## config.mk

```make
export PLATFORM = ihp-sg13g2
export DESIGN_NAME = sync_fifo_v2_flat
export DESIGN_NICKNAME = d
export VERILOG_FILES = /design/src/rtl/fifo_pkg.sv /design/src/rtl/sync_fifo_v2_if.sv /design/src/rtl/fifo_ram.sv /design/src/rtl/sync_fifo_v2.sv /design/src/flat_wrapper.sv
export SDC_FILE = /design/constraint.sdc
export NUM_CORES = 1
export LEC_CHECK = 0
export BUFFER_PORTS_ARGS = -buffer_cell sg13g2_buf_2
export CAP_MARGIN = 20
export CORE_MARGIN = 25
export CORE_UTILIZATION = 60
export DETAILED_ROUTE_END_ITERATION = 10
export PLACE_DENSITY = 0.92
export SLEW_MARGIN = 0
export SYNTH_ARGS = -nofsm -noshare
export SYNTH_HDL_FRONTEND = slang
export SYNTH_SLANG_ARGS = --single-unit
export TNS_END_PERCENT = 20
```

## constraint.sdc

```tcl
create_clock -name CLK -period 1.65 [get_ports CLK]
set_input_delay 0.2475 -clock CLK [delete_from_list [all_inputs] [get_ports CLK]]
set_output_delay 0.2475 -clock CLK [all_outputs]
set_load 0.01 [all_outputs]
```

## src/rtl/fifo_pkg.sv

```systemverilog
// Shared definitions for the sync_fifo_v2 slice: read-mode encodings and the
// helper that sizes the fill-level counter so it can represent 0..DEPTH.
package fifo_pkg;

  localparam int FIFO_MODE_STD  = 0;
  localparam int FIFO_MODE_FWFT = 1;

  // Fill level needs one bit more than the address so that DEPTH itself fits.
  function automatic int fill_width(input int depth);
    return $clog2(depth) + 1;
  endfunction

endpackage

```

## src/rtl/sync_fifo_v2_if.sv

```systemverilog
// Stream-side bundle of sync_fifo_v2. The slave modport is the FIFO, the
// master modport is the producer/consumer pair around it.
// Optional macro FIFO_ERR_FLAGS_EN adds err_clr_in, overflow_out, underflow_out.
interface sync_fifo_v2_if import fifo_pkg::*; #(
  parameter int WIDTH = 8,
  parameter int DEPTH = 16
);

  localparam int FW = fill_width(DEPTH);

  logic [WIDTH-1:0] datain;
  logic             wr_in;
  logic             rd_in;
  logic [WIDTH-1:0] dataout;
  logic             dataout_valid_out;
  logic             full_out;
  logic             empty_out;
  logic             almost_full_out;
  logic             almost_empty_out;
  logic [FW-1:0]    fill_lvl_out;
`ifdef FIFO_ERR_FLAGS_EN
  logic             err_clr_in;
  logic             overflow_out;
  logic             underflow_out;

  modport slave (
    input  datain, wr_in, rd_in, err_clr_in,
    output dataout, dataout_valid_out, full_out, empty_out,
           almost_full_out, almost_empty_out, fill_lvl_out,
           overflow_out, underflow_out
  );

  modport master (
    output datain, wr_in, rd_in, err_clr_in,
    input  dataout, dataout_valid_out, full_out, empty_out,
           almost_full_out, almost_empty_out, fill_lvl_out,
           overflow_out, underflow_out
  );
`else
  modport slave (
    input  datain, wr_in, rd_in,
    output dataout, dataout_valid_out, full_out, empty_out,
           almost_full_out, almost_empty_out, fill_lvl_out
  );

  modport master (
    output datain, wr_in, rd_in,
    input  dataout, dataout_valid_out, full_out, empty_out,
           almost_full_out, almost_empty_out, fill_lvl_out
  );
`endif

endinterface

```

## src/rtl/fifo_ram.sv

```systemverilog
// Simple dual-port storage for sync_fifo_v2: synchronous write, registered
// read with read-enable. The array itself is never reset so it maps onto
// block RAM; only the read register clears, giving a defined dataout.
module fifo_ram #(
  parameter int WIDTH = 8,
  parameter int DEPTH = 16,
  parameter int AW    = $clog2(DEPTH)
) (
  input  logic             CLK,
  input  logic             rst_in,
  input  logic             we,
  input  logic [AW-1:0]    waddr,
  input  logic [WIDTH-1:0] wdata,
  input  logic             re,
  input  logic [AW-1:0]    raddr,
  output logic [WIDTH-1:0] rdata
);

  logic [WIDTH-1:0] mem [DEPTH];

  // Write port: store the incoming word at the write address.
  always_ff @(posedge CLK) begin
    if (we) mem[waddr] <= wdata;
  end

  // Read port: capture the addressed word only when a read is requested.
  always_ff @(posedge CLK or negedge rst_in) begin
    if (!rst_in)  rdata <= '0;
    else if (re)  rdata <= mem[raddr];
  end

endmodule

```

## src/rtl/sync_fifo_v2.sv

```systemverilog
// Single-clock parametrised FIFO with wrap-bit pointers, registered fill
// level and almost flags, and a standard or first-word-fall-through read
// side. The RAM read register doubles as the FWFT head register.
// Optional macro FIFO_ERR_FLAGS_EN adds sticky overflow/underflow flags.
module sync_fifo_v2 import fifo_pkg::*; #(
  parameter int WIDTH         = 8,
  parameter int DEPTH         = 16,
  parameter int FWFT          = 0,
  parameter int AFULL_THRESH  = DEPTH - 2,
  parameter int AEMPTY_THRESH = 2
) (
  input  logic CLK,
  input  logic rst_in,
  sync_fifo_v2_if.slave bus
);

  localparam int AW = $clog2(DEPTH);
  localparam int PW = AW + 1;
  localparam int FW = fill_width(DEPTH);
  localparam logic [PW-1:0] PTR_ONE  = PW'(1);
  localparam logic [FW-1:0] FILL_ONE = FW'(1);
  localparam logic [FW-1:0] AF_LVL   = FW'(AFULL_THRESH);
  localparam logic [FW-1:0] AE_LVL   = FW'(AEMPTY_THRESH);

  logic [PW-1:0]    wr_ptr, rd_ptr;
  logic [FW-1:0]    fill, fill_next;
  logic             almost_full_q, almost_empty_q;
  logic             full, empty;
  logic             wr_acc, rd_acc;
  logic             ram_re;
  logic [AW-1:0]    ram_raddr;
  logic [WIDTH-1:0] ram_rdata;

  assign full   = (wr_ptr[AW] != rd_ptr[AW]) && (wr_ptr[AW-1:0] == rd_ptr[AW-1:0]);
  assign wr_acc = bus.wr_in & ~full;
  assign rd_acc = bus.rd_in & ~empty;

  // Next fill level: a simultaneous accepted read and write leave it unchanged.
  always_comb begin
    fill_next = fill;
    case ({wr_acc, rd_acc})
      2'b10:   fill_next = fill + FILL_ONE;
      2'b01:   fill_next = fill - FILL_ONE;
      default: fill_next = fill;
    endcase
  end

  // Pointers, fill level and almost flags; flags come from the next fill so
  // they change in the same cycle as fill_lvl_out.
  always_ff @(posedge CLK or negedge rst_in) begin
    if (!rst_in) begin
      wr_ptr         <= '0;
      rd_ptr         <= '0;
      fill           <= '0;
      almost_full_q  <= 1'b0;
      almost_empty_q <= 1'b1;
    end else begin
      if (wr_acc) wr_ptr <= wr_ptr + PTR_ONE;
      if (rd_acc) rd_ptr <= rd_ptr + PTR_ONE;
      fill           <= fill_next;
      almost_full_q  <= (fill_next >= AF_LVL);
      almost_empty_q <= (fill_next <= AE_LVL);
    end
  end

  fifo_ram #(
    .WIDTH (WIDTH),
    .DEPTH (DEPTH),
    .AW    (AW)
  ) u_ram (
    .CLK   (CLK),
    .rst_in(rst_in),
    .we    (wr_acc),
    .waddr (wr_ptr[AW-1:0]),
    .wdata (bus.datain),
    .re    (ram_re),
    .raddr (ram_raddr),
    .rdata (ram_rdata)
  );

  generate
    if (FWFT == FIFO_MODE_STD) begin : g_std
      logic valid_q;

      assign empty     = (fill == '0);
      assign ram_re    = rd_acc;
      assign ram_raddr = rd_ptr[AW-1:0];

      // Valid pulses for the one cycle following each accepted read.
      always_ff @(posedge CLK or negedge rst_in) begin
        if (!rst_in) valid_q <= 1'b0;
        else         valid_q <= rd_acc;
      end

      assign bus.dataout_valid_out = valid_q;
    end else begin : g_fwft
      logic [PW-1:0] pf_ptr;
      logic          head_valid;
      logic          ram_has_data;
      logic          prefetch;

      assign ram_has_data = (wr_ptr != pf_ptr);
      assign prefetch     = ram_has_data & (~head_valid | rd_acc);
      assign empty        = ~head_valid;
      assign ram_re       = prefetch;
      assign ram_raddr    = pf_ptr[AW-1:0];

      // Refill the head register whenever it is empty or being consumed and
      // the RAM still holds words, so reads stream without bubbles.
      always_ff @(posedge CLK or negedge rst_in) begin
        if (!rst_in) begin
          pf_ptr     <= '0;
          head_valid <= 1'b0;
        end else begin
          if (prefetch) pf_ptr <= pf_ptr + PTR_ONE;
          head_valid <= prefetch | (head_valid & ~rd_acc);
        end
      end

      assign bus.dataout_valid_out = head_valid;
    end
  endgenerate

  assign bus.dataout          = ram_rdata;
  assign bus.full_out         = full;
  assign bus.empty_out        = empty;
  assign bus.almost_full_out  = almost_full_q;
  assign bus.almost_empty_out = almost_empty_q;
  assign bus.fill_lvl_out     = fill;

`ifdef FIFO_ERR_FLAGS_EN
  logic overflow_q, underflow_q;

  // Sticky error flags: a refused request sets them, err_clr_in clears them,
  // and a set in the same cycle wins over the clear.
  always_ff @(posedge CLK or negedge rst_in) begin
    if (!rst_in) begin
      overflow_q  <= 1'b0;
      underflow_q <= 1'b0;
    end else begin
      if (bus.wr_in & full)      overflow_q <= 1'b1;
      else if (bus.err_clr_in)   overflow_q <= 1'b0;
      if (bus.rd_in & empty)     underflow_q <= 1'b1;
      else if (bus.err_clr_in)   underflow_q <= 1'b0;
    end
  end

  assign bus.overflow_out  = overflow_q;
  assign bus.underflow_out = underflow_q;
`endif

endmodule
```

## src/flat_wrapper.sv

```systemverilog
// flat-port wrapper written by rule: the top's interface ports become plain ports
module sync_fifo_v2_flat import fifo_pkg::*;
#(
  parameter int WIDTH         = 8,
  parameter int DEPTH         = 16,
  parameter int FWFT          = 0,
  parameter int AFULL_THRESH  = DEPTH - 2,
  parameter int AEMPTY_THRESH = 2
)
  (CLK, rst_in, bus_datain, bus_wr_in, bus_rd_in, bus_dataout, bus_dataout_valid_out, bus_full_out, bus_empty_out, bus_almost_full_out, bus_almost_empty_out, bus_fill_lvl_out);
  sync_fifo_v2_if #(.WIDTH(WIDTH), .DEPTH(DEPTH)) bus_i ();
  input  logic CLK;
  input  logic rst_in;
  input wire logic [$bits(bus_i.datain)-1:0] bus_datain;
  input wire logic [$bits(bus_i.wr_in)-1:0] bus_wr_in;
  input wire logic [$bits(bus_i.rd_in)-1:0] bus_rd_in;
  output wire logic [$bits(bus_i.dataout)-1:0] bus_dataout;
  output wire logic [$bits(bus_i.dataout_valid_out)-1:0] bus_dataout_valid_out;
  output wire logic [$bits(bus_i.full_out)-1:0] bus_full_out;
  output wire logic [$bits(bus_i.empty_out)-1:0] bus_empty_out;
  output wire logic [$bits(bus_i.almost_full_out)-1:0] bus_almost_full_out;
  output wire logic [$bits(bus_i.almost_empty_out)-1:0] bus_almost_empty_out;
  output wire logic [$bits(bus_i.fill_lvl_out)-1:0] bus_fill_lvl_out;
  assign bus_i.datain = bus_datain;
  assign bus_i.wr_in = bus_wr_in;
  assign bus_i.rd_in = bus_rd_in;
  assign bus_dataout = bus_i.dataout;
  assign bus_dataout_valid_out = bus_i.dataout_valid_out;
  assign bus_full_out = bus_i.full_out;
  assign bus_empty_out = bus_i.empty_out;
  assign bus_almost_full_out = bus_i.almost_full_out;
  assign bus_almost_empty_out = bus_i.almost_empty_out;
  assign bus_fill_lvl_out = bus_i.fill_lvl_out;
  sync_fifo_v2 #(.WIDTH(WIDTH), .DEPTH(DEPTH), .FWFT(FWFT), .AFULL_THRESH(AFULL_THRESH), .AEMPTY_THRESH(AEMPTY_THRESH)) u_core (.CLK(CLK), .rst_in(rst_in), .bus(bus_i));
endmodule
```

Word-level counts from Yosys, hierarchy flattened. Memory sizes are Yosys's and may differ from the RTL's. A register that Yosys moved wholly into a read port is not among the register bits. Cells that the tools add are included.

Register bits: 18. Bits in writable memories: 128. Input port bits: 12. Output and inout bits: 18. Logic and storage cells: 27. Memories kept: 1.

Memory list: u_core.u_ram.mem (words 16, width 8, read ports 1, clocked after Yosys merged registers in 1, write ports 1, RTL line fifo_ram.sv:19) `logic [WIDTH-1:0] mem [DEPTH];`.

Add/sub/neg operators: 4. Magnitude comparators: 2. Equality and inequality tests: 4. Multiplexer cells: 3. Bitwise logic cells: 4. Reductions and logical operators: 3.

Operators with widths (number): 5-bit by 1-bit adder with 5-bit output (second input constant) (3); 5-bit case mux with 2 select lines (1); 5-bit by 4-bit greater-or-equal comparator with 1-bit output (second input constant) (1); 5-bit by 2-bit less-or-equal comparator with 1-bit output (second input constant) (1); 5-bit zero test (1); 5-bit by 1-bit subtractor with 5-bit output (second input constant) (1); 4-bit equality test (1); 1-bit AND (2); 2-bit by 1-bit equality test with 1-bit output (second input constant) (1); 2-bit equality test (second input constant) (1); 1-bit 2-to-1 mux (2); 1-bit inverter (2); 1-bit logical AND (1); 1-bit zero test (1); 1-bit inequality test (1).

Depth between registers and ports, before layout. Gate-level depths: netlist of run 1.

Depth in word-level cells: 7. Gate-level depth with buffers: 9. Depth with buffers taken out: 7.

Hierarchy. Synthesis of run 1 repeated with hierarchy kept, for this count alone.

Cell total of the unflattened synthesis: 537. Area, all modules: 13502.6 sq um.

Modules (own cells, without submodules): fifo_ram (instances 1, cells each 443, area each 11786.2 sq um, seq. area each 6662.5 sq um); sync_fifo_v2 (instances 1, cells each 94, area each 1716.4 sq um, seq. area each 881.8 sq um).

Least setup slack after synthesis of run 1. Ideal clock, no wire load.

Path type: flip-flop to flip-flop. From: register u_core.rd_ptr[0]. To: register u_core.u_ram.rdata[0] (read register of u_core.u_ram.mem). Setup time: 122 ps. Data arrival time: 1121 ps. Required time: 1528 ps. Slack: 407 ps. Stages on the path, launching flop included: 6. Buffers on the path: 2. Period minus slack after synthesis: 1243 ps. Cell sequence: dfrbpq_1 buf_8 buf_1 mux4_1 mux4_1 mux2_1.

RTL lines: start: declaration (RTL line sync_fifo_v2.sv:25) `logic [PW-1:0] wr_ptr, rd_ptr;`; start signal: assignment (RTL line sync_fifo_v2.sv:59) `if (rd_acc) rd_ptr <= rd_ptr + PTR_ONE;`; end: declaration (RTL line fifo_ram.sv:16) `output logic [WIDTH-1:0] rdata`.

Worst setup path in the final report of run 1.
From: register u_core.rd_ptr[3]. To: memory u_core.u_ram.mem[0][3].

Word-level cells in the longest chain between the ends: 6.

Ends and longest elaborated chain: 4-bit equality test (RTL line sync_fifo_v2.sv:34) `assign full = (wr_ptr[AW] != rd_ptr[AW]) && (wr_ptr[AW-1:0] == rd_ptr[AW-1:0]);`; 1-bit logical AND (RTL line sync_fifo_v2.sv:34); 1-bit inverter (RTL line sync_fifo_v2.sv:35) `assign wr_acc = bus.wr_in & ~full;`; 1-bit AND (RTL line sync_fifo_v2.sv:35); 1-bit 2-to-1 mux (RTL line fifo_ram.sv:23) `if (we) mem[waddr] <= wdata;`; 1-bit 2-to-1 mux (implied by the code) (RTL line fifo_ram.sv:23); end: declaration (RTL line fifo_ram.sv:19).

No other way between the ends.

==> impl_metrics.json, run 1 <==
{
  "busiest_layer": "Metal2",
  "critPathArrivalTime_ns": 1.87,
  "cp_slowest_cell": "nand4_1",
  "endpoint_kind": "flop",
  "cts_inserted_buffers": 49,
  "cts-root-buf": "buf_8",
  "switching_power_mw": 3.82,
  "dieWidth_um": 198,
  "yosys_warnings": 1,
  "fillers": 735,
  "vias": 4683,
  "cpLargestDelayFamily": "simple AND/OR/NAND/NOR gates",
  "synthTopCellsByArea": "dfrbpq_1 (58%), mux2_1 (19%), mux4_1 (12%)",
  "syn_area_sq_mm": 0.0131,
  "grt_pass1_vias": 4981,
  "setup_ws_ns": 0.0293,
  "crit_buf_inv": 0,
  "cts_tree": "built",
  "drive_gt1_share_pct": 14.3,
  "via_per_inst": 6.52,
  "synth_ff_type": "dfrbpq_1",
  "required_ns": 1.90,
  "cts_max_path_buffers": 3,
  "grt_max_degree": 17,
  "die_y_um": 198,
  "p_sw_share_pct": 22.6,
  "start_kind": "flop",
  "dr.first_iter.drc_count": 427,
  "yosysUniqueCellTypes": 35,
  "grt.metal3_usage_pct": 13.1,
  "n_tap_cell": 0,
  "use_metal4_pct": 1.19,
  "place_area_sq_mm": 0.0143,
  "crit_fanout": 8,
  "dp_slack_ns": 0.00394,
  "synth_top_area_share_pct": 57.5,
  "dieArea_sq_mm": 0.0392,
  "rows": 38,
  "min_period_ns": 1.62,
  "tightest_slew_ns": 0.888,
  "place.gp.congestion": 0.514,
  "fin_worst_hold_slack_ns": 0.0873,
  "cts_num_sinks": 154,
  "h-tree-depth": 5,
  "violations": "max-fanout violations",
  "grt_use_total_pct": 9.12,
  "total_power_mw": 16.9,
  "final.setup.tns_ns": 0,
  "cpPeakStageDelay_ns": 0.71,
  "finalCritPeriodShare_pct": 98.2,
  "p_per_area_mw_per_mm2": 1060,
  "area_delta_synth_final_pct": 21.3,
  "p_int_mw": 13.1,
  "fin_nets": 726,
  "ys_seq_area_share_pct": 57.5,
  "yosysTopAreaCell": "dfrbpq_1",
  "dp_hpwl_mm": 17.1,
  "avgSynthCellArea_sq_um": 27.3,
  "antenna_found_initial": 0,
  "peakVddDrop_mv": 10.3,
  "cts_hold_buf": 0,
  "placement.io_buffers": 29,
  "clock_skew_ns": 0.00636,
  "status": "complete, but fails checks",
  "wl_mm": 26.5,
  "critical_path_class": "flop to flop",
  "pwr-share-clk_pct": 24.9,
  "hold_viol_final": 0,
  "path_cells": "xor2_1 > nor2_1 > nand2_2 > nand4_1 > mux2_1",
  "grt_pass1_wl_mm": 39.4,
  "netlist_instances": 480,
  "fmax_mhz": 617,
  "hold_class": "input port to flop",
  "core_area_sq_mm": 0.0212,
  "finalSetupViolations": 0,
  "final_cell_mix": "dfrbpq_1 (153), mux2_1 (137), tiehi (128)",
  "p_comb_share_pct": 25.9,
  "pin_count": 30,
  "path_clk_slew_ns": 0.03,
  "cap_violations": 0,
  "final_antenna_net_count": 0,
  "power.leakage_nw": 471,
  "slew_headroom_pct": 64.6,
  "post_drt_wl_per_cell_um": 36.9,
  "ys_ff_latch": 154,
  "fin_area_sq_mm": 0.0159,
  "grt_overflow": 0,
  "clock_latency_ns": 0.37,
  "metal2_usage_pct": 23.4,
  "firstDrtPassIters": 4,
  "diodes": 0,
  "start_util_pct": 62.0,
  "drv_fanout": 1,
  "seq_power_share_pct": 49.3,
  "drv_slew": 0,
  "drc_errors": 0,
  "final_common_cell": "dfrbpq_1"
}
-- power by group through the flow --
stage                     logic [mW]  registers [mW]  clock network, mW
final                           4.36            8.32               4.20
after CTS                       4.33            8.31               4.18
after detailed placement        4.16            8.31                  0
after global routing            4.63            8.44               4.36
after floorplan                 3.42            8.04                  0
after global placement          4.04            8.20                  0
-- final timing paths --
kind | to | slack [ns] | start | cells past startpoint
max in group asynchronous | u_core.u_ram.rdata[6]$_DFFE_PN0P_ | 1.17 | rst_in | 2
min in group asynchronous | u_core.bus.fill_lvl_out[4]$_DFF_PN0_ | 0.13 | rst_in | 1
setup / recovery | u_core.u_ram.mem[0][3]$_DFFE_PP_ | 0.03 | u_core.rd_ptr[3]$_DFFE_PN0P_ | 5
hold / removal | u_core.u_ram.mem[8][5]$_DFFE_PP_ | 0.09 | bus_datain[5] | 2
hold reg to reg | u_core.rd_ptr[4]$_DFFE_PN0P_ | 0.29 | u_core.rd_ptr[4]$_DFFE_PN0P_ | 1
setup reg to reg | u_core.u_ram.mem[0][3]$_DFFE_PP_ | 0.03 | u_core.rd_ptr[3]$_DFFE_PN0P_ | 5
-- synthesized netlist by cell type (4+ instances only) --
library cell	instances
dfrbpq_1	154
xnor2_1	14
nand2_1	14
mux4_1	40
o21ai_1	5
xor2_1	8
inv_1	7
buf_2	12
mux2_1	137
nand4_1	4
buf_1	25
buf_4	10
nor2_1	7
buf_8	5
-- sequential cells by signal (all words and copies together) (netlist names) --
name / flops
u_core.u_ram.mem: 128
u_core.u_ram.rdata: 8
u_core.bus.dataout_valid_out: 1
u_core.bus.almost_full_out: 1
u_core.wr_ptr: 5
u_core.bus.fill_lvl_out: 5
u_core.bus.almost_empty_out: 1
u_core.rd_ptr: 5
-- per-stage QoR --
step / util, % / instances
after CTS: 75.0 / 717
final: 75.2 / 718
after global placement: 67.7 / 661
after detailed placement: 67.7 / 661
after floorplan: - / 607
after global routing: 75.2 / 718
-- timing repair --
item                                    CTS  global route
endpoints found under the hold margin     0             0
pin swaps                                 1             1
endpoints found under the setup margin   22            62
resized for setup                         2             8
setup buffers                             1             1
-- logic make-up (layout without fill, tap and decap cells) --
logic type | after synthesis | after routing | synth area share (%)
muxes | 177 | 177 | 30.6
DFF | 154 | 154 | 57.5
buffers and inverters | 61 | 172 | 4.62
and+or+nand+nor | 53 | 53 | 3.87
xor gates and xnor gates | 22 | 22 | 2.43
AOI/OAI and AO/OA | 12 | 12 | 0.954
other | 1 | 128 | 0.0553
-- final cells by class --
class	instances	area (sq um)	share of cell area (%)
Clock inverter	6	32.7	0.205
Multi-Input combinational cell	264	4960	31.2
Sequential cell	154	7550	47.4
Inverter	9	52.6	0.331
Timing Repair Buffer	108	884	5.55
Tie cell	128	929	5.84
Clock buffer	49	1500	9.45
-- layer usage --
layer,routed length [um],vias to the layer above
Metal1,-,2247
Metal2,14100,2205
Metal3,10700,223
Metal4,1710,8
Metal5,19,-
Power figures use the tool's default switching activity.
==> run 2: changes to the inputs <==
--- a/config.mk
+++ b/config.mk
@@ -5,12 +5,14 @@
 export SDC_FILE = /design/constraint.sdc
 export NUM_CORES = 1
 export LEC_CHECK = 0
+export ABC_AREA = 1
 export BUFFER_PORTS_ARGS = -buffer_cell sg13g2_buf_2
 export CAP_MARGIN = 20
 export CORE_MARGIN = 25
 export CORE_UTILIZATION = 60
 export DETAILED_ROUTE_END_ITERATION = 10
 export PLACE_DENSITY = 0.92
+export SKIP_LAST_GASP = 1
 export SLEW_MARGIN = 0
 export SYNTH_ARGS = -nofsm -noshare
 export SYNTH_HDL_FRONTEND = slang
==> run 2 against run 1 <==
Against the previous run: the flow still finishes with violations (max-fanout violations); worst setup slack got worse by 0.0048 ns; total power decreased by 2.4%; synthesized cell count rose by 64%; non-clock buffer count is 17 higher; design area rose by 1.4%; register-to-register slack about the same; largest power group unchanged; highest routed layer unchanged.
==> impl_metrics.json, run 2 <==
{
  "status": "complete, but fails checks",
  "violations": "max-fanout violations",
  "clock_skew_ns": 0.0123,
  "via_per_inst": 6.60,
  "area_delta_synth_final_pct": 22.6,
  "endpoint_kind": "flop",
  "required_ns": 1.88,
  "cts_num_sinks": 154,
  "peakVddDrop_mv": 32.0,
  "cts_inserted_buffers": 49,
  "hold_depth": 2,
  "place.gp.congestion": 0.502,
  "crit_fanout": 8,
  "final_antenna_net_count": 0,
  "n_tap_cell": 0,
  "ys_seq_area_share_pct": 57.3,
  "dr_wl_metal3_mm": 11.7,
  "rsz0062_at_grt": "yes",
  "drv_slew": 0,
  "h-tree-depth": 5,
  "synth_compound_area_share_pct": 16.4,
  "clock_latency_ns": 0.37,
  "dp_slack_ns": 0.0747,
  "fmax_mhz": 615,
  "p_per_area_mw_per_mm2": 1020,
  "wl_mm": 30.9,
  "wl_metal2_mm": 15.0,
  "yosysTopAreaCell": "dfrbpq_1",
  "pin_count": 30,
  "dp_hpwl_mm": 19.6,
  "firstDrtPassIters": 5,
  "slew_headroom_pct": 88.5,
  "reg.largest.list": "u_core.u_ram.mem (128), u_core.u_ram.rdata (8)",
  "finalSetupViolations": 0,
  "final_cell_mix": "o21ai_1 (165), nand2_1 (159), dfrbpq_1 (153)",
  "critical_path_class": "flop to flop",
  "drv_fanout": 1,
  "cts-root-buf": "buf_8",
  "antenna_found_initial": 0,
  "critPathArrivalTime_ns": 1.86,
  "path_clk_slew_ns": 0.03,
  "start_kind": "flop",
  "min_period_ns": 1.63,
  "grt_use_total_pct": 10.4,
  "dieWidth_um": 198,
  "grt_overflow": 0,
  "dr.first_iter.drc_count": 918,
  "die_y_um": 198,
  "fin_area_sq_mm": 0.0161,
  "cts_max_path_buffers": 3,
  "yosysUniqueCellTypes": 29,
  "yosys-top-cells-count": "o21ai_1 (165), nand2_1 (160), dfrbpq_1 (154)",
  "rrSetupSlack_ns": 0.02,
  "syn_area_sq_mm": 0.0132,
  "grt_pass1_vias": 6471,
  "worst-r2r-cell-count": 10,
  "route.metal4.wl_mm": 3.99,
  "ys_ff_latch": 154,
  "fin_nets": 1050,
  "place_inst": 982,
  "place_area_sq_mm": 0.0145,
  "fin_cells": 1042,
  "post-route-util_pct": 76.2,
  "largest_reg_flops": 128,
  "synth_mux_area_share_pct": 0,
  "hold_viol_final": 0,
  "diodes": 0,
  "post_drt_wl_per_cell_um": 29.6,
  "synthTopCellsByArea": "dfrbpq_1 (57%), o21ai_1 (11%), nand2_1 (8.8%)",
  "fin_worst_hold_slack_ns": 0.0747,
  "hold_class": "input port to flop",
  "synth_most_common_cell": "o21ai_1",
  "grt_max_degree": 17,
  "core_area_sq_mm": 0.0212,
  "final_common_cell": "o21ai_1",
  "cts_tree": "built",
  "synth_xor_area_share_pct": 1.88,
  "yosys_warnings": 1,
  "drive_gt1_share_pct": 13.0,
  "netlist_instances": 787,
  "synth_top_area_share_pct": 57.3,
  "drc_errors": 0,
  "yosys.area_share.simple_pct": 19.0,
  "power.leakage_nw": 451,
  "routed.top_layer": "Metal5",
  "synth_ff_type": "dfrbpq_1",
  "finalCritPeriodShare_pct": 98.5,
  "vias": 6876,
  "setup_ws_ns": 0.0246,
  "tightest_slew_ns": 0.288,
  "cap_violations": 0,
  "dieArea_sq_mm": 0.0392,
  "start_util_pct": 62.2,
  "regMostFlops": "u_core.u_ram.mem",
  "placement.io_buffers": 29,
  "avgSynthCellArea_sq_um": 16.7,
  "synth_comb_area_leader": "simple AND/OR/NAND/NOR gates",
  "cts_hold_buf": 0,
  "grt_pass1_wl_mm": 46.6,
  "rows": 38
}
==> run 2: cell count changes after synthesis, moves of 19 or more <==
cell / before / now
inv_1: 7 / 38
nor2_1: 7 / 26
mux4_1: 40 / 0
nand2_2: 1 / 25
a21oi_1: 3 / 23
mux2_1: 137 / 0
nand2b_1: 3 / 30
nand3_1: 3 / 46
nand2_1: 14 / 160
o21ai_1: 5 / 165
==> run 2: routing by layer <==
layer	up-vias	global-route usage (%)
Metal5	-	0.0536
Metal4	19	1.46
Metal3	562	14.2
Metal2	3157	27.5
Metal1	3138	-
==> run 2: timing repair <==
| item | 4_1_cts | 5_1_grt |
|---|---|---|
| setup buffers | 0 | 5 |
| resized for setup | 2 | 8 |
| gates cloned | 0 | 0 |
| setup endpoints to repair | 2 | 39 |
| pin swaps | 0 | 2 |
==> run 2: worst paths after layout <==
path,start,end
setup / recovery,u_core.wr_ptr[3]$_DFFE_PN0P_,u_core.u_ram.mem[15][1]$_DFFE_PP_
hold / removal,bus_rd_in,u_core.bus.dataout_valid_out$_DFF_PN0_
setup reg to reg,u_core.wr_ptr[3]$_DFFE_PN0P_,u_core.u_ram.mem[15][1]$_DFFE_PP_
hold reg to reg,u_core.u_ram.mem[5][7]$_DFFE_PP_,u_core.u_ram.mem[5][7]$_DFFE_PP_
max in group asynchronous,rst_in,u_core.u_ram.rdata[5]$_DFFE_PN0P_
min in group asynchronous,rst_in,u_core.rd_ptr[3]$_DFFE_PN0P_
==> run 2: logic make-up (layout without fill, tap and decap cells) <==
family                    after synthesis  in the layout
other                                   1            128
and+or+nand+nor                       303            303
buffers and inverters                  91            219
DFF                                   154            154
xor gates and xnor gates               17             17
AOI/OAI and AO/OA                     221            221
==> run 2: final cells by class <==
| class | instances | area [sq um] |
|---|---|---|
| Sequential cell | 154 | 7550 |
| Fill cell | 779 | 5040 |
| Multi-Input combinational cell | 541 | 4900 |
| Clock buffer | 49 | 1500 |
| Timing Repair Buffer | 125 | 1000 |
| Tie cell | 128 | 929 |
| Inverter | 39 | 216 |
| Clock inverter | 6 | 32.7 |
==> run 2: metrics by stage <==
stage                     setup TNS (ns)  power, mW
after floorplan                        0       10.6
after global placement                 0       11.6
after detailed placement               0       11.8
after CTS                              0       16.3
after global routing              -0.396       17.1
final                                  0       16.5
==> run 2: power by group <==
part,internal (mW),switching [mW]
sequential,7.37,0.714
clock,2.88,1.34
combinational,1.52,2.65
total,11.8,4.71
==> run 2: worst max-delay path, stage by stage (launching register included) <==
cell      delay (ns)
dfrbpq_1        0.24
xnor2_1         0.14
nor2b_2         0.10
nand2_2         0.04
nand2_2         0.11
buf_1           0.13
nor3_2          0.16
and2_1          0.17
nand2_2         0.10
buf_1           0.16
o21ai_1         0.12
==> run 3: changes to the inputs <==
--- a/config.mk
+++ b/config.mk
@@ -12,6 +12,7 @@
 export CORE_UTILIZATION = 60
 export DETAILED_ROUTE_END_ITERATION = 10
 export PLACE_DENSITY = 0.92
+export SETUP_SLACK_MARGIN = 0.4
 export SKIP_LAST_GASP = 1
 export SLEW_MARGIN = 0
 export SYNTH_ARGS = -nofsm -noshare
==> run 3 against run 2 <==
Against the previous run: the flow still finishes with violations (max-fanout violations); critical path depth decreased by 1; cell count increased by 3.5%; die area unchanged; clock-buffer cell count unchanged; first-iteration DRC count decreased by 0.11%; total power increased by 4.3%; sequential power increased by 0.7%; hold slack improved by 0.012 ns; routed wire length increased by 17%; flip-flop and latch count unchanged; core utilization increased by 2.9 points; sequential share of layout area decreased by 1.6 points; critical path type unchanged; largest power group unchanged; highest routed layer unchanged.
==> impl_metrics.json, run 3 (synthesis results as in run 2) <==
{
  "firstDrtPassIters": 7,
  "fin_worst_hold_slack_ns": 0.0862,
  "setup_ws_ns": 0.0767,
  "dp_hpwl_mm": 20.1,
  "drc_errors": 0,
  "final_cell_mix": "o21ai_1 (165), nand2_1 (153), dfrbpq_1 (143)",
  "n_tap_cell": 0,
  "final.setup.tns_ns": 0,
  "die_y_um": 198,
  "path_clk_slew_ns": 0.03,
  "placement.io_buffers": 29,
  "critical_path_class": "flop to flop",
  "required_ns": 1.89,
  "cts_inserted_buffers": 49,
  "area_delta_synth_final_pct": 27.2,
  "p_per_area_mw_per_mm2": 1030,
  "grt_pass1_vias": 7058,
  "clock_skew_ns": 0.0132,
  "dieWidth_um": 198,
  "worst-r2r-cell-count": 9,
  "vias": 7512,
  "largest_reg_flops": 128,
  "cts_tree": "built",
  "tightest_slew_ns": 0.311,
  "clock_latency_ns": 0.38,
  "dieArea_sq_mm": 0.0392,
  "cpPeakStageDelay_ns": 0.27,
  "fin_nets": 1086,
  "start_util_pct": 62.2,
  "hold_viol_final": 0,
  "fmax_mhz": 636,
  "antenna_found_initial": 0,
  "place.gp.congestion": 0.545,
  "dp_slack_ns": 0.134,
  "status": "complete, but fails checks",
  "slew_headroom_pct": 87.6,
  "finalSetupViolations": 0,
  "multi_input_area_sq_mm": 0.00495,
  "min_period_ns": 1.57,
  "final_common_cell": "o21ai_1",
  "grt_use_total_pct": 11.5,
  "drv_slew": 0,
  "grt_overflow": 0,
  "rows": 38,
  "cts-root-buf": "buf_8",
  "diodes": 0,
  "reg.largest.list": "u_core.u_ram.mem (128), u_core.u_ram.rdata (8)",
  "grt_max_degree": 17,
  "drive_gt1_share_pct": 17.6,
  "dr.first_iter.drc_count": 917,
  "hold_depth": 2,
  "power.leakage_nw": 433,
  "rsz0062_at_grt": "yes",
  "h-tree-depth": 5,
  "endpoint_kind": "flop",
  "cap_violations": 0,
  "reg2reg_to": "u_core.u_ram.mem[12][7]$_DFFE_PP_",
  "final_antenna_net_count": 0,
  "regArea_sq_mm": 0.00756,
  "wl_mm": 36.1,
  "peakVddDrop_mv": 10.6,
  "worst_hold_startpoint": "bus_rd_in",
  "grt_pass1_wl_mm": 51.3,
  "hold_class": "input port to flop",
  "via_per_inst": 6.97,
  "critPathArrivalTime_ns": 1.81,
  "rrSetupSlack_ns": 0.08,
  "r2r-start": "u_core.rd_ptr[0]$_DFFE_PN0P_",
  "regMostFlops": "u_core.u_ram.mem",
  "start_kind": "flop",
  "pin_count": 30,
  "cts_num_sinks": 154,
  "post_drt_wl_per_cell_um": 33.5,
  "drv_fanout": 1,
  "finalCritPeriodShare_pct": 95.4,
  "core_area_sq_mm": 0.0212,
  "crit_fanout": 8,
  "hold_path_end": "u_core.bus.dataout_valid_out$_DFF_PN0_",
  "cp_slowest_cell": "nand2_1",
  "path_cells": "xor2_1 > nor2_2 > nand2_2 > nand2_2 > buf_1 > nor2b_1 > nand2_1 > buf_1 > o21ai_1",
  "post-route-util_pct": 79.1,
  "cts_max_path_buffers": 3,
  "violations": "max-fanout violations",
  "fillers": 701
}
-- run 3: what timing repair did --
action / in CTS / in global routing
pin swaps: 11 / 14
hold endpoints to repair: 0 / 0
gates resized for setup: 44 / 35
setup buffers: 25 / 12
hold buffers: 0 / 0
endpoints found under the setup margin: 150 / 150
-- run 3: report_power, final --
| group | total [mW] | internal [mW] | switching, mW |
|---|---|---|---|
| clock network | 4.26 | 2.89 | 1.37 |
| logic | 4.80 | 1.75 | 3.05 |
| registers | 8.14 | 7.39 | 0.745 |
| total | 17.2 | 12.0 | 5.17 |
-- run 3: cell type report --
| cell class | count | share of cell area [%] |
|---|---|---|
| flip-flops and latches | 154 | 45.2 |
| multi-input cells | 541 | 29.6 |
| repair buffers | 161 | 9.15 |
| clock buffers | 49 | 8.99 |
| tie cells | 128 | 5.55 |
| inverters | 39 | 1.34 |
| clock inverters | 6 | 0.195 |
-- run 3: worst max-delay path, delay by kind of cell (launching register included) --
family          cells  cell delay (ns)
simple gates        5             0.61
flops               1             0.21
buf+inv             2             0.32
xor+xnor            1             0.17
compound gates      1             0.12
-- run 3: metal layers --
metal	part of all wire (%)	GRT usage, %	wire, um	vias up
Metal1	-	-	-	3220
Metal2	44	29.0	15900	3469
Metal3	38	15.7	13600	788
Metal4	18	3.29	6320	35
Metal5	0.55	0	198	-
-- run 3: how the worst max path moves through the flow --
| stage | from | end | slack, ns | cells past startpoint |
|---|---|---|---|---|
| 2_1_floorplan | u_core.rd_ptr[2]$_DFFE_PN0P_ | u_core.bus.almost_empty_out$_DFF_PN1_ | 0.26 | 15 |
| 3_3_place_gp | u_core.wr_ptr[2]$_DFFE_PN0P_ | u_core.bus.almost_empty_out$_DFF_PN1_ | 0.15 | 13 |
| 3_5_place_dp | u_core.wr_ptr[2]$_DFFE_PN0P_ | u_core.bus.almost_empty_out$_DFF_PN1_ | 0.13 | 13 |
| 4_1_cts | u_core.wr_ptr[4]$_DFFE_PN0P_ | u_core.bus.almost_empty_out$_DFF_PN1_ | 0.21 | 14 |
| 5_1_grt | u_core.wr_ptr[3]$_DFFE_PN0P_ | u_core.u_ram.mem[12][7]$_DFFE_PP_ | 0.02 | 10 |
| 6_report | u_core.rd_ptr[0]$_DFFE_PN0P_ | u_core.u_ram.mem[12][7]$_DFFE_PP_ | 0.08 | 9 |
-- run 3: per-stage QoR --
step	power (mW)	instances	cell area [sq um]
2_1_floorplan	10.6	914	14100
3_3_place_gp	11.7	986	14600
3_5_place_dp	11.9	986	14600
4_1_cts	16.5	1066	16500
5_1_grt	17.8	1078	16700
6_report	17.2	1078	16700
